==> src/rtl/magic_streamer_pkg.sv <==
// rtl/magic_streamer_pkg.sv - shared encodings for the magic streamer sequencer
package magic_streamer_pkg;

  localparam logic [1:0] OP_STORE           = 2'd0;
  localparam logic [1:0] OP_LOAD            = 2'd1;
  localparam logic [1:0] OP_STORE_THEN_LOAD = 2'd2;
  localparam logic [1:0] OP_RESERVED        = 2'd3;

  localparam logic [1:0] STATUS_OK      = 2'd0;
  localparam logic [1:0] STATUS_EMPTY   = 2'd1;
  localparam logic [1:0] STATUS_TIMEOUT = 2'd2;
  localparam logic [1:0] STATUS_BAD_OP  = 2'd3;

  localparam int CORE_IDLE  = 0;
  localparam int CORE_STORE = 1;
  localparam int CORE_LOAD  = 2;

  typedef enum logic [3:0] {
    IDLE,
    ST_RST,
    ST_INIT,
    ST_WAIT,
    LD_RST,
    LD_INIT,
    LD_ARM,
    LD_WAIT,
    RESP
  } seq_state_t;

endpackage

==> src/rtl/ms_wait_timer.sv <==
// rtl/ms_wait_timer.sv - clear/enable wait counter with expiry flag (LIMIT 0 = never expires)
module ms_wait_timer #(
  parameter int               WIDTH = 24,
  parameter logic [WIDTH-1:0] LIMIT = '1
) (
  input  logic clk,
  input  logic reset,
  input  logic clr,
  input  logic en,
  output logic expired
);

  logic [WIDTH-1:0] cnt;

  // expired flags the LIMIT-th consecutive enabled cycle
  assign expired = (LIMIT != '0) && en && (cnt == (LIMIT - 1'b1));

  always_ff @(posedge clk or negedge reset) begin
    if (!reset) begin
      cnt <= '0;
    end else if (clr) begin
      cnt <= '0;
    end else if (en && !expired) begin
      cnt <= cnt + 1'b1;
    end
  end

endmodule

==> src/rtl/magic_streamer_sequencer.sv <==
// rtl/magic_streamer_sequencer.sv - command-driven store/replay sequencer for one streamer core
module magic_streamer_sequencer
  import magic_streamer_pkg::*;
#(
  parameter int                       STORAGE_IDX_WIDTH = 10,
  parameter int                       STATE_BIT_WIDTH   = 4,
  parameter int                       REPEAT_WIDTH      = 8,
  parameter int                       TIMEOUT_WIDTH     = 24,
  parameter logic [TIMEOUT_WIDTH-1:0] TIMEOUT_CYCLES    = 24'hFFFFFF
) (
  input  logic                         clk,
  input  logic                         reset,
  input  logic                         cmd_valid,
  output logic                         cmd_ready,
  input  logic [1:0]                   cmd_op,
  input  logic [REPEAT_WIDTH-1:0]      cmd_repeat,
  output logic                         resp_valid,
  input  logic                         resp_ready,
  output logic [1:0]                   resp_status,
  output logic [STORAGE_IDX_WIDTH:0]   resp_words,
  output logic                         busy,
  output logic                         core_store_reset,
  output logic                         core_store_init,
  output logic                         core_load_reset,
  output logic                         core_load_init,
  input  logic                         core_fin_store,
  input  logic [STATE_BIT_WIDTH-1:0]   core_state,
  input  logic [STORAGE_IDX_WIDTH:0]   core_store_words
);

  seq_state_t              state, state_next;
  logic [1:0]              op_q, op_next;
  logic [REPEAT_WIDTH-1:0] rep_cnt, rep_next;
  logic [1:0]              status_next;
  logic                    out_en;
  logic                    core_idle;
  logic                    in_wait;
  logic                    expired;

  assign core_idle  = (core_state == STATE_BIT_WIDTH'(CORE_IDLE));
  assign in_wait    = (state == ST_WAIT) || (state == LD_WAIT);
  // out_en keeps cmd_ready low while reset is held and until the first clock after release
  assign cmd_ready  = out_en && (state == IDLE) && core_idle;
  assign resp_valid = (state == RESP);
  assign busy       = (state != IDLE);

  ms_wait_timer #(
    .WIDTH(TIMEOUT_WIDTH),
    .LIMIT(TIMEOUT_CYCLES)
  ) u_wait_timer (
    .clk    (clk),
    .reset  (reset),
    .clr    (!in_wait),
    .en     (in_wait),
    .expired(expired)
  );

  always_comb begin
    state_next  = state;
    op_next     = op_q;
    rep_next    = rep_cnt;
    status_next = STATUS_OK;
    case (state)
      IDLE: begin
        if (cmd_valid && cmd_ready) begin
          op_next  = cmd_op;
          rep_next = (cmd_repeat == '0) ? REPEAT_WIDTH'(1) : cmd_repeat;
          case (cmd_op)
            OP_LOAD:     state_next = LD_RST;
            OP_RESERVED: begin
              state_next  = RESP;
              status_next = STATUS_BAD_OP;
            end
            default:     state_next = ST_RST;
          endcase
        end
      end
      ST_RST:  state_next = ST_INIT;
      ST_INIT: state_next = ST_WAIT;
      ST_WAIT: begin
        // completion is checked before expiry so it wins a same-cycle tie
        if (core_fin_store) begin
          state_next = (op_q == OP_STORE_THEN_LOAD) ? LD_RST : RESP;
        end else if (expired) begin
          state_next  = RESP;
          status_next = STATUS_TIMEOUT;
        end
      end
      LD_RST: begin
        // the load-reset pulse was suppressed on entry when the buffer was empty
        if (!core_load_reset) begin
          state_next  = RESP;
          status_next = STATUS_EMPTY;
        end else begin
          state_next = LD_INIT;
        end
      end
      LD_INIT: state_next = LD_ARM;
      LD_ARM:  state_next = LD_WAIT;
      LD_WAIT: begin
        if (core_idle) begin
          rep_next   = rep_cnt - 1'b1;
          state_next = (rep_cnt == REPEAT_WIDTH'(1)) ? RESP : LD_RST;
        end else if (expired) begin
          state_next  = RESP;
          status_next = STATUS_TIMEOUT;
        end
      end
      RESP: begin
        if (resp_ready) state_next = IDLE;
      end
      default: state_next = IDLE;
    endcase
  end

  always_ff @(posedge clk or negedge reset) begin
    if (!reset) begin
      state            <= IDLE;
      op_q             <= OP_STORE;
      rep_cnt          <= '0;
      out_en           <= 1'b0;
      resp_status      <= STATUS_OK;
      resp_words       <= '0;
      core_store_reset <= 1'b0;
      core_store_init  <= 1'b0;
      core_load_reset  <= 1'b0;
      core_load_init   <= 1'b0;
    end else begin
      state            <= state_next;
      op_q             <= op_next;
      rep_cnt          <= rep_next;
      out_en           <= 1'b1;
      core_store_reset <= (state_next == ST_RST);
      core_store_init  <= (state_next == ST_INIT);
      core_load_reset  <= (state_next == LD_RST) && (core_store_words != '0);
      core_load_init   <= (state_next == LD_INIT);
      if ((state_next == RESP) && (state != RESP)) begin
        resp_status <= status_next;
        resp_words  <= core_store_words;
      end
    end
  end

endmodule

==> config.mk <==
export PLATFORM = ihp-sg13g2
export DESIGN_NAME = magic_streamer_sequencer
export DESIGN_NICKNAME = d
export VERILOG_FILES = /design/src/rtl/magic_streamer_pkg.sv /design/src/rtl/ms_wait_timer.sv /design/src/rtl/magic_streamer_sequencer.sv
export SDC_FILE = /design/constraint.sdc
export NUM_CORES = 1
export LEC_CHECK = 0
export BUFFER_PORTS_ARGS = -buffer_cell sg13g2_buf_2
export CAP_MARGIN = 5
export CELL_PAD_IN_SITES_DETAIL_PLACEMENT = 0
export CELL_PAD_IN_SITES_GLOBAL_PLACEMENT = 1
export CORE_MARGIN = 20
export CORE_UTILIZATION = 46
export DETAILED_ROUTE_END_ITERATION = 16
export PLACE_DENSITY = 0.93
export SLEW_MARGIN = 5
export SYNTH_ARGS = -nofsm -noshare
export SYNTH_HDL_FRONTEND = slang
export SYNTH_HIERARCHICAL = 1
export SYNTH_SLANG_ARGS = --single-unit
==> constraint.sdc <==
create_clock -name clk -period 2 [get_ports clk]
set_input_delay 0 -clock clk [delete_from_list [all_inputs] [get_ports clk]]
set_output_delay 0 -clock clk [all_outputs]
set_load 0.02 [all_outputs]
==> impl_results.md, run 1 <==
* Metal3 wire length at ~4000 um
* Max Cap Viol at 0
* Worst-case reg-to-reg path depth at 10
* Post-Syn Instances at between 200 and 300
* Largest net degree at the start of global routing at 9
* Worst-path clk slew at 0.05 ns
* Die area at between 0.02 and 0.025 sq mm
* Setup Skew at 0.00727 ns
* Period minus WS final at between 1.5 and 2 ns
* CORE AREA at about 0.011 sq mm
* Vias in the first global route at between 2000 and 2500
* Largest delay share family, worst path: simple AND/OR/NAND/NOR gates
* WL final at 9640 um
* Sequential share of the synthesized area at between 50% and 60%
* Data required time of the worst path at 2.11 ns
* Crit Reg-Reg Startpoint: u_wait_timer/cnt[14]
* Vias at about 2400
* Max-fanout violation count at 0
* Worst Tran Pin Value at approximately 0.33 ns
* Gr ovfl total at 0
* Worst reg2reg setup slack at around 0.2 ns
* CP max stage delay at approximately 0.24 ns
* Synth Net Count at approximately 330
* TritonCTS Sinks at 56
* Hold endpoint: rep_cnt[3]
* Final Cycle Share at about nine tenths
* Post-DRT Antenna Nets at 0
* Initial antenna violation count at 0
* Metal3 usage at 9.43%
* Syn Area/Cell at approximately 18 sq um
* First-pass GRT wire length at approximately 15000 um
* Netlist cell types at 34
* Wire length on Metal4 at 232 um
* IO Pins at 50
* Fmax at ~550 MHz
* Worst Hold Launch: cmd_repeat[3]
* Leakage dissipation at between 300 and 400 nW
* Final Setup Violations at 0
* FP Rows at 27
* Cell chain of the critical path: and4_1 > and2_1 > and4_1 > and2_1 > inv_1 > nor4_2 > a221oi_1 > a21oi_2 > buf_4 > mux2_1
* Port-buffer cells at 49
* Share of cells above drive strength 1 at between 10% and 20%
* PD cells at roughly 500 mW/mm^2
* Worst Setup End Kind: flip-flop
* Post-synthesis cell area at roughly 0.0054 sq mm
* Worst-Skew Late Latency at 0.23 ns
* Commonest non-fill, non-tap cell in the layout: dfrbpq_1
* CTS Buffer Depth at 2
* Reg-to-reg endpoint: resp_words[4]
* Worst EP arrival at 1.91 ns
* CTS tree: built
* Drt drc at 0
* Die height at 148 um
* Pre-antenna DRT Iters at 4
* Fin nets at between 400 and 500
* Vias per cell at between 6 and 7
* RSZ-0062 raised after global routing: false
* Initial DRC Count at 142
* Flops & latches, synth at 56
* Commonest cells after routing, fill and taps aside: 56 x dfrbpq_1, 49 x buf_2, 28 x nor2_1
* Status: completed
* Post-synth top flop: dfrbpq_1
* Ant diodes at 0
* Wire length per cell at about 25 um
* Tapcell Cnt at 0
* Hold depth at 3
* Synth Warn # at 4
* Gr busiest metal: Metal2
* Crit path max-delay cell type: dfrbpq_1
* H-tree depth at 3
* Root buf cell: buf_4
* Num CTS Buffers at 9
* Layout fillers at just under 600
* Metal2 Track Usage GR at around 16%
* Hold Path Class: in2reg
* GR Util All Layers at 6.23%
* Crit Path Max Fanout at 8
* Final TNS setup at 0 ns
* Setup Crit Path Kind: reg2reg
* P&R area growth vs syn at 15.0%
* Dpl hpwl at between 7000 and 8000 um
* Wl on Metal2 at 5390 um
* Hold Vio Cnt, Final at 0
* Post-cts resize count at 0
* WP buf/inv at 2
* Rel. slew slack at between 80% and 90%
* Die X-Extent at around 150 um
* Gpl congestion at between 0.5 and 0.6
* Peak supply drop at 0.00845 V
* Crit start category: flip-flop
* Max-slew violation count at 0
* Initial Util at 48.9%
* Crit path depth at 10
* Total power at 3.07 mW
* Grt Metal4 use at 0%
==> cell type report <==
| type | instances | area (sq um) | share of cell area [%] |
|---|---|---|---|
| sequential | 56 | 2740 | 44.4 |
| clock buffer | 9 | 131 | 2.12 |
| tie | 1 | 7.26 | 0.118 |
| inverter | 20 | 109 | 1.76 |
| multi-input combinational | 209 | 2260 | 36.6 |
| timing repair buffer | 92 | 927 | 15.0 |
==> power breakdown <==
part	internal (mW)	switching [mW]
Sequential	1.83	0.111
Combinational	0.331	0.403
Clock	0.166	0.222
==> sequential cells by signal, summed over array words and instances, names as in the netlist <==
name	flops
resp_status	2
core_store_init	1
rep_cnt	8
state	4
op_q	2
resp_words	11
core_load_init	1
core_load_reset	1
out_en	1
u_wait_timer/cnt	24
core_store_reset	1
==> logic make-up (layout without fill, tap and decap cells) <==
logic type	count (synthesis)	count (layout)	share of synthesized area, %
AO/OA/AOI/OAI	44	44	8.11
other	1	1	0.135
XOR/XNOR	19	19	5.14
multiplexers	15	15	5.14
AND/OR/NAND/NOR	131	131	23.7
buffers and inverters	33	121	6.69
flip-flops	56	56	51.1
==> synth_stat cells (3+ instances only) <==
library cell  instances  area share, %
dfrbpq_1             56             51
nor2_1               28            3.8
inv_1                20            2.0
o21ai_1              20            3.4
nand2_1              17            2.3
a21oi_1              14            2.4
mux2_1               13            4.4
nor3_1               13            2.2
nor4_1               13            2.6
xor2_1               13            3.5
nand3_1              11            1.9
nand4_1              10            2.0
and2_1                9            1.5
buf_1                 6           0.81
xnor2_1               6            1.6
and4_1                5            1.4
nor2b_1               5           0.84
a22oi_1               4           0.81
nor4_2                4            1.6
or2_1                 4           0.68
or3_1                 4           0.95
a221oi_1              3           0.81
buf_16                3            2.5
or4_1                 3           0.81
==> worst max path at each step <==
stage	start	to	slack, ns
floorplan	u_wait_timer/cnt[8]	resp_words[2]	0.22
global placement	u_wait_timer/cnt[14]	resp_words[2]	0.22
detailed placement	u_wait_timer/cnt[14]	resp_words[1]	0.17
CTS	u_wait_timer/cnt[14]	resp_words[5]	0.14
global route	u_wait_timer/cnt[8]	resp_words[4]	0.07
finish	u_wait_timer/cnt[14]	resp_words[4]	0.20
==> routing by layer <==
metal	up-vias	share of wire, %
Metal5	-	0
Metal4	0	2.4
Metal3	41	42
Metal2	1112	56
Metal1	1274	-
==> worst reg2reg max path, stage delays in order, from the launching register on <==
cell,delay (ns)
dfrbpq_1,0.24
and4_1,0.20
and2_1,0.12
and4_1,0.18
and2_1,0.12
inv_1,0.05
nor4_2,0.15
a221oi_1,0.14
a21oi_2,0.14
buf_4,0.16
mux2_1,0.18
==> what timing repair did <==
item / 4_1_cts / 5_1_grt
endpoints found under the hold margin: 19 / 1
setup endpoints to repair: 0 / 3
hold buffers: 17 / 1
setup buffers: 0 / 2
==> metrics by stage <==
step / cell area (sq um) / setup slack, ns / instances / hold slack (ns) / util, %
4_1_cts: 6150 / 0.144 / 384 / 0.00852 / 56.0
3_3_place_gp: 5740 / 0.222 / 358 / 0.153 / 52.3
2_1_floorplan: 5370 / 0.218 / 299 / 0.0618 / -
3_5_place_dp: 5740 / 0.170 / 358 / 0.162 / 52.3
6_report: 6180 / 0.198 / 387 / 0.0230 / 56.3
5_1_grt: 6180 / 0.0723 / 387 / 0.0153 / 56.3
Power figures use the tool's default switching activity.
==> run 2, diff against run 1 <==
--- a/config.mk
+++ b/config.mk
@@ -5,14 +5,15 @@
 export SDC_FILE = /design/constraint.sdc
 export NUM_CORES = 1
 export LEC_CHECK = 0
+export ABC_AREA = 1
 export BUFFER_PORTS_ARGS = -buffer_cell sg13g2_buf_2
 export CAP_MARGIN = 5
 export CELL_PAD_IN_SITES_DETAIL_PLACEMENT = 0
 export CELL_PAD_IN_SITES_GLOBAL_PLACEMENT = 1
 export CORE_MARGIN = 20
-export CORE_UTILIZATION = 46
+export CORE_UTILIZATION = 44
 export DETAILED_ROUTE_END_ITERATION = 16
-export PLACE_DENSITY = 0.93
+export PLACE_DENSITY = 0.92
 export SLEW_MARGIN = 5
 export SYNTH_ARGS = -nofsm -noshare
 export SYNTH_HDL_FRONTEND = slang
==> impl_results.md, run 2 <==
* Peak supply drop at about 0.0043 V
* Wl on Metal2 at 5210 um
* Port-buffer cells at just under 50
* First-pass GRT wire length at approximately 16000 um
* Metal3 wire length at slightly above 4000 um
* Largest regs: u_wait_timer/cnt (24), resp_words (11), rep_cnt (8)
* Wire length on Metal4 at between 300 and 400 um
* Status: completed
* CORE AREA at 0.0116 sq mm
* Synth Net Count at around 390
* Crit Path Max Fanout at 8
* CTS Buffer Depth at 2
* Post-DRT Antenna Nets at 0
* Dpl hpwl at 7620 um
* Post-synth top flop: dfrbpq_1
* PD cells at 488 mW/mm^2
* RSZ-0062 raised after global routing: false
* Share of cells above drive strength 1 at 20.8%
* Initial DRC Count at roughly 130
* Initial antenna violation count at 0
* Commonest non-fill, non-tap cell in the layout: nand2_1
* Rel. slew slack at 89.1%
* FP Rows at 28
* Commonest cells after routing, fill and taps aside: 66 x nand2_1, 56 x dfrbpq_1, 50 x buf_2
* Biggest register: u_wait_timer/cnt
* Gpl congestion at between 0.5 and 0.6
* P&R area growth vs syn at 17.7%
* Final Cycle Share at 89.2%
* CTS tree: built
* Period minus WS final at around 1.8 ns
* Worst EP arrival at about 1.9 ns
* Worst-Skew Late Latency at 0.24 ns
* TritonCTS Sinks at 56
* GR Util All Layers at 6.19%
* Die area at around 0.022 sq mm
* Fmax at between 500 and 600 MHz
* Tapcell Cnt at 0
* Worst Tran Pin Value at approximately 0.27 ns
* Crit start category: flip-flop
* Die height at about 150 um
* Largest net degree at the start of global routing at 9
* Ant diodes at 0
* Max Cap Viol at 0
* Worst Setup End Kind: flip-flop
* Max-fanout violation count at 0
* Wire length per cell at 21.5 um
* Post-Syn Instances at about 360
* Drt drc at 0
* Vias in the first global route at about 2700
* Finished Core Util at a little over half
* Final Setup Violations at 0
* Count leader, synth: nand2_1
* Synth Warn # at 4
* Gr ovfl total at 0
* Hold Vio Cnt, Final at 0
* Flops & latches, synth at 56
* Die X-Extent at between 100 and 150 um
* Post-synthesis cell area at 0.00532 sq mm
* Vias per cell at ~5.7
* Max-slew violation count at 0
* Netlist cell types at 29
* Layout fillers at about 660
* Root buf cell: buf_4
* Pre-antenna DRT Iters at 4
* Setup Skew at around 0.0055 ns
* Hold Path Class: in2reg
* Setup Crit Path Kind: reg2reg
* Sequential share of the synthesized area at 51.6%
* Leakage dissipation at about 360 nW
* Most instantiated cells after synthesis: 66 x nand2_1, 56 x dfrbpq_1, 45 x nor2_1
* Area share of the largest cell type after synthesis at just over 50%
* Final TNS setup at 0 ns
* Area leader, netlist: dfrbpq_1
* Fin nets at 483
* Synth area leaders: dfrbpq_1 52%, nand2_1 9.0%, nor2_1 6.1%
* Max reg flops at 24
* Num CTS Buffers at 9
* Worst-path clk slew at about 0.05 ns
* IO Pins at 50
* H-tree depth at 3
* Vias at between 2000 and 3000
* Syn Area/Cell at around 15 sq um
* Initial Util at 45.9%
* Data required time of the worst path at approximately 2.1 ns
* WL final at around 9700 um
[run 2: routing by layer]
metal	vias to the layer above	track usage, %	share of wire [%]
Metal5	-	0	0
Metal4	0	0.188	3.5
Metal3	50	9.45	43
Metal2	1132	15.9	54
Metal1	1401	-	-
[run 2: path summary, 6_finish.rpt]
path,start,to,slack [ns],depth (start not counted)
setup / recovery,state[1],resp_words[0],0.22,15
hold / removal,cmd_repeat[3],rep_cnt[3],0.03,4
setup reg to reg,state[1],resp_words[0],0.22,15
hold reg to reg,resp_words[3],resp_words[3],0.29,2
max in group asynchronous,reset,state[2],0.99,5
min in group asynchronous,reset,resp_words[7],0.35,2
[run 2: final cells by class]
type | count | area [sq um] | share of cell area, %
tie | 1 | 7.26 | 0.116
sequential | 56 | 2740 | 43.8
multi-input combinational | 256 | 2260 | 36.0
inverter | 44 | 245 | 3.91
timing repair buffer | 85 | 880 | 14.1
clock buffer | 9 | 131 | 2.09
[run 2: logic make-up after synthesis]
group | after synthesis | synth area share, %
buffers and inverters | 50 | 5.90
XOR/XNOR | 1 | 0.273
other | 1 | 0.136
AO/OA/AOI/OAI | 48 | 8.90
flip-flops | 56 | 51.6
AND/OR/NAND/NOR | 207 | 33.2
[run 2: critical path, stage by stage, from the launching register on]
cell      delay, ns
dfrbpq_1       0.24
nand2_1        0.15
nor2_1         0.16
nand2_1        0.10
nor2_1         0.06
nor2b_1        0.12
nand2_2        0.08
inv_1          0.08
nand2_1        0.06
nand2_1        0.04
nor2_1         0.04
nand2_2        0.06
nand2_2        0.17
buf_1          0.18
nand2_1        0.06
nand2_1        0.05
[run 2: power breakdown]
part,switching (mW),internal [mW]
clock network,0.222,0.166
registers,0.111,1.83
logic,0.451,0.275
[run 2: metrics by stage]
stage	cell area, sq um	total power, mW	cells	setup WS (ns)	hold slack [ns]
3_3_place_gp	5820	2.66	423	0.358	0.158
4_1_cts	6260	3.09	451	0.222	0.0137
5_1_grt	6260	3.22	451	0.0360	0.0364
6_report	6260	3.06	451	0.215	0.0315
2_1_floorplan	5320	2.41	363	0.626	0.0643
3_5_place_dp	5820	2.68	423	0.232	0.157
[run 2: repair_timing]
action                                 in CTS  in global routing
hold buffers                               19                  0
endpoints found under the hold margin      25                  0
setup buffers                               0                  0
resized for setup                           0                  0
==> run 3, diff against run 2 <==
--- a/config.mk
+++ b/config.mk
@@ -6,14 +6,16 @@
 export NUM_CORES = 1
 export LEC_CHECK = 0
 export ABC_AREA = 1
-export BUFFER_PORTS_ARGS = -buffer_cell sg13g2_buf_2
+export BUFFER_PORTS_ARGS = -buffer_cell sg13g2_buf_4
 export CAP_MARGIN = 5
 export CELL_PAD_IN_SITES_DETAIL_PLACEMENT = 0
 export CELL_PAD_IN_SITES_GLOBAL_PLACEMENT = 1
 export CORE_MARGIN = 20
 export CORE_UTILIZATION = 44
+export CTS_CLUSTER_SIZE = 7
 export DETAILED_ROUTE_END_ITERATION = 16
 export PLACE_DENSITY = 0.92
+export RECOVER_POWER = 25
 export SLEW_MARGIN = 5
 export SYNTH_ARGS = -nofsm -noshare
 export SYNTH_HDL_FRONTEND = slang
==> impl_results.md, run 3 (synthesized netlist as in run 2, its figures left out) <==
* GR Util All Layers at under 10%
* P&R area growth vs syn at 20.2%
* Max Cap Viol at 0
* IO Pins at 50
* Final Setup Violations at 0
* Worst-Skew Late Latency at 0.23 ns
* Die height at around 150 um
* Dpl hpwl at about 7700 um
* Hold depth at 4
* Commonest non-fill, non-tap cell in the layout: nand2_1
* CTS Buffer Depth at 2
* Clk pwr share at 12.7%
* Final TNS setup at 0 ns
* Crit Reg-Reg Startpoint: state[0]
* RSZ-0062 raised after global routing: false
* Setup slack at placement at approximately 0.34 ns
* Drt drc at 0
* Largest net degree at the start of global routing at 9
* Cell chain of the critical path: nand2_1 > nor2_1 > nand2_1 > nor2_1 > nor2b_1 > nand2_2 > inv_1 > nand2_1 > nand2_1 > nor2_1 > nand2_2 > nand2_2 > buf_2 > nand2_2 > nand2_1
* Placed cells at 422
* Fin nets at ~480
* P_int at around 2.3 mW
* CP max stage delay at about 0.24 ns
* Post-CTS setup repair buffer count at 0
* Pre-antenna DRT Iters at 4
* Hold Vio Cnt, Final at 0
* Hold buffer count at cts at 19
* Wire length per cell at roughly 22 um
* Gr ovfl total at 0
* Initial antenna violation count at 0
* Largest regs: u_wait_timer/cnt (24), resp_words (11), rep_cnt (8)
* Post-DRT Antenna Nets at 0
* Layout fillers at between 600 and 700
* Reg-to-reg endpoint: resp_words[1]
* Final WS setup at roughly 0.35 ns
* Hold Path Class: in2reg
* Share of cells above drive strength 1 at between 15 and 20%
* Peak supply drop at about 0.010 V
* Root buf cell: buf_4
* Num CTS Buffers at 9
* PD cells at between 400 and 500 mW/mm^2
* Switching share of power at around a quarter
* Metal3 wire length at 4300 um
* Worst EP arrival at about 1.8 ns
* Status: completed
* Non-Filler Instances at between 400 and 500
* Wire length on Metal4 at around 150 um
* CORE AREA at 0.0116 sq mm
* Crit Path Max Fanout at 7
* Rel. slew slack at 90.0%
* H-tree depth at 3
* Biggest register: u_wait_timer/cnt
* Worst-case reg-to-reg path depth at 15
* Crit path max-delay cell type: dfrbpq_1
* Die X-Extent at ~150 um
* Worst Setup End Kind: flip-flop
* Top Metal Used: Metal4
* FP Rows at 28
* Worst reg2reg setup slack at 0.35 ns
* Vias in the first global route at roughly 2700
* First-pass GRT wire length at ~16000 um
* Leakage dissipation at roughly 350 nW
* Max-fanout violation count at 0
* Vias at about 2600
* TritonCTS Sinks at between 50 and 60
* Vias per cell at 5.76
* Total power at ~3 mW
* Hold endpoint: rep_cnt[7]
* Setup Skew at between 0.004 and 0.005 ns
* Fmax at about 610 MHz
* Data required time of the worst path at ~2.1 ns
* Crit start category: flip-flop
* WL final at 9780 um
* Most used cell, CP: nand2_1
* Tapcell Cnt at 0
* Port-buffer cells at 49
* Final Cycle Share at between 80% and 90%
* Sequential power share at a little under two thirds
* WP buf/inv at 2
* Commonest cells after routing, fill and taps aside: 66 x nand2_1, 56 x dfrbpq_1, 45 x nor2_1
* Max-slew violation count at 0
* Initial Util at between 40% and 50%
* Worst-path clk slew at approximately 0.050 ns
* Gate power share at between 20% and 30%
* Max reg flops at 24
* Setup Crit Path Kind: reg2reg
* Initial DRC Count at roughly 120
* Worst Tran Pin Value at 0.251 ns
* Die area at 0.0225 sq mm
* Period minus WS final at 1.65 ns
* Wl on Metal2 at ~5300 um
* Post-cts resize count at 0
* Gpl congestion at ~0.55
* CTS tree: built
* Psw at 784 uW
* Largest delay share family, worst path: simple AND/OR/NAND/NOR gates
* Hold slack at 0.0328 ns
* Worst Hold Launch: cmd_repeat[7]
* Ant diodes at 0
==> run 3: cell types whose count changed in the layout (fill, tap and decap cells not counted) <==
cell,change
buf_1,+16
buf_4,+31
buf_2,-48
==> run 3: final cells by class <==
| cell class | instances | area (sq um) | share of cell area [%] |
|---|---|---|---|
| inverters | 44 | 245 | 3.83 |
| repair buffers | 84 | 1010 | 15.8 |
| clock buffers | 9 | 131 | 2.04 |
| tie cells | 1 | 7.26 | 0.114 |
| multi-input cells | 256 | 2260 | 35.3 |
| flip-flops and latches | 56 | 2740 | 42.9 |
==> run 3: metal layers <==
layer | vias to the layer above | track usage (%)
Metal1 | 1397 | -
Metal2 | 1162 | 15.8
Metal3 | 33 | 9.72
Metal5 | - | 0
Metal4 | 0 | 0.125
==> run 3: power by group through the flow <==
stage | Clock [mW] | Combinational [mW] | Sequential (mW)
after floorplan | 0 | 0.408 | 2.01
after global placement | 0 | 0.762 | 1.97
after detailed placement | 0 | 0.776 | 1.97
after CTS | 0.403 | 0.800 | 1.95
after global routing | 0.436 | 0.816 | 1.96
final | 0.387 | 0.725 | 1.94
==> run 3: worst max path at each step <==
| stage | startpoint | to | slack [ns] | cells past startpoint |
|---|---|---|---|---|
| 5_1_grt | state[1] | resp_words[3] | 0.15 | 15 |
| 4_1_cts | state[1] | resp_words[8] | 0.33 | 15 |
| 3_5_place_dp | state[0] | resp_words[3] | 0.34 | 15 |
| 3_3_place_gp | state[1] | resp_words[6] | 0.44 | 15 |
| 6_report | state[0] | resp_words[1] | 0.35 | 15 |
| 2_1_floorplan | state[1] | resp_status[0] | 0.63 | 15 |
==> run 3: per-stage QoR <==
step / utilization (%) / area (sq um)
floorplan: - / 5320
finish: 55.2 / 6390
CTS: 56.3 / 6520
global route: 55.2 / 6390
global placement: 52.5 / 6080
detailed placement: 52.5 / 6080
==> run 3: worst register-to-register path, stage by stage (launching register included) <==
cell	delay [ns]
dfrbpq_1	0.24
nand2_1	0.14
nor2_1	0.15
nand2_1	0.10
nor2_1	0.06
nor2b_1	0.12
nand2_2	0.09
inv_1	0.07
nand2_1	0.06
nand2_1	0.04
nor2_1	0.04
nand2_2	0.06
nand2_2	0.12
buf_2	0.17
nand2_2	0.04
nand2_1	0.04
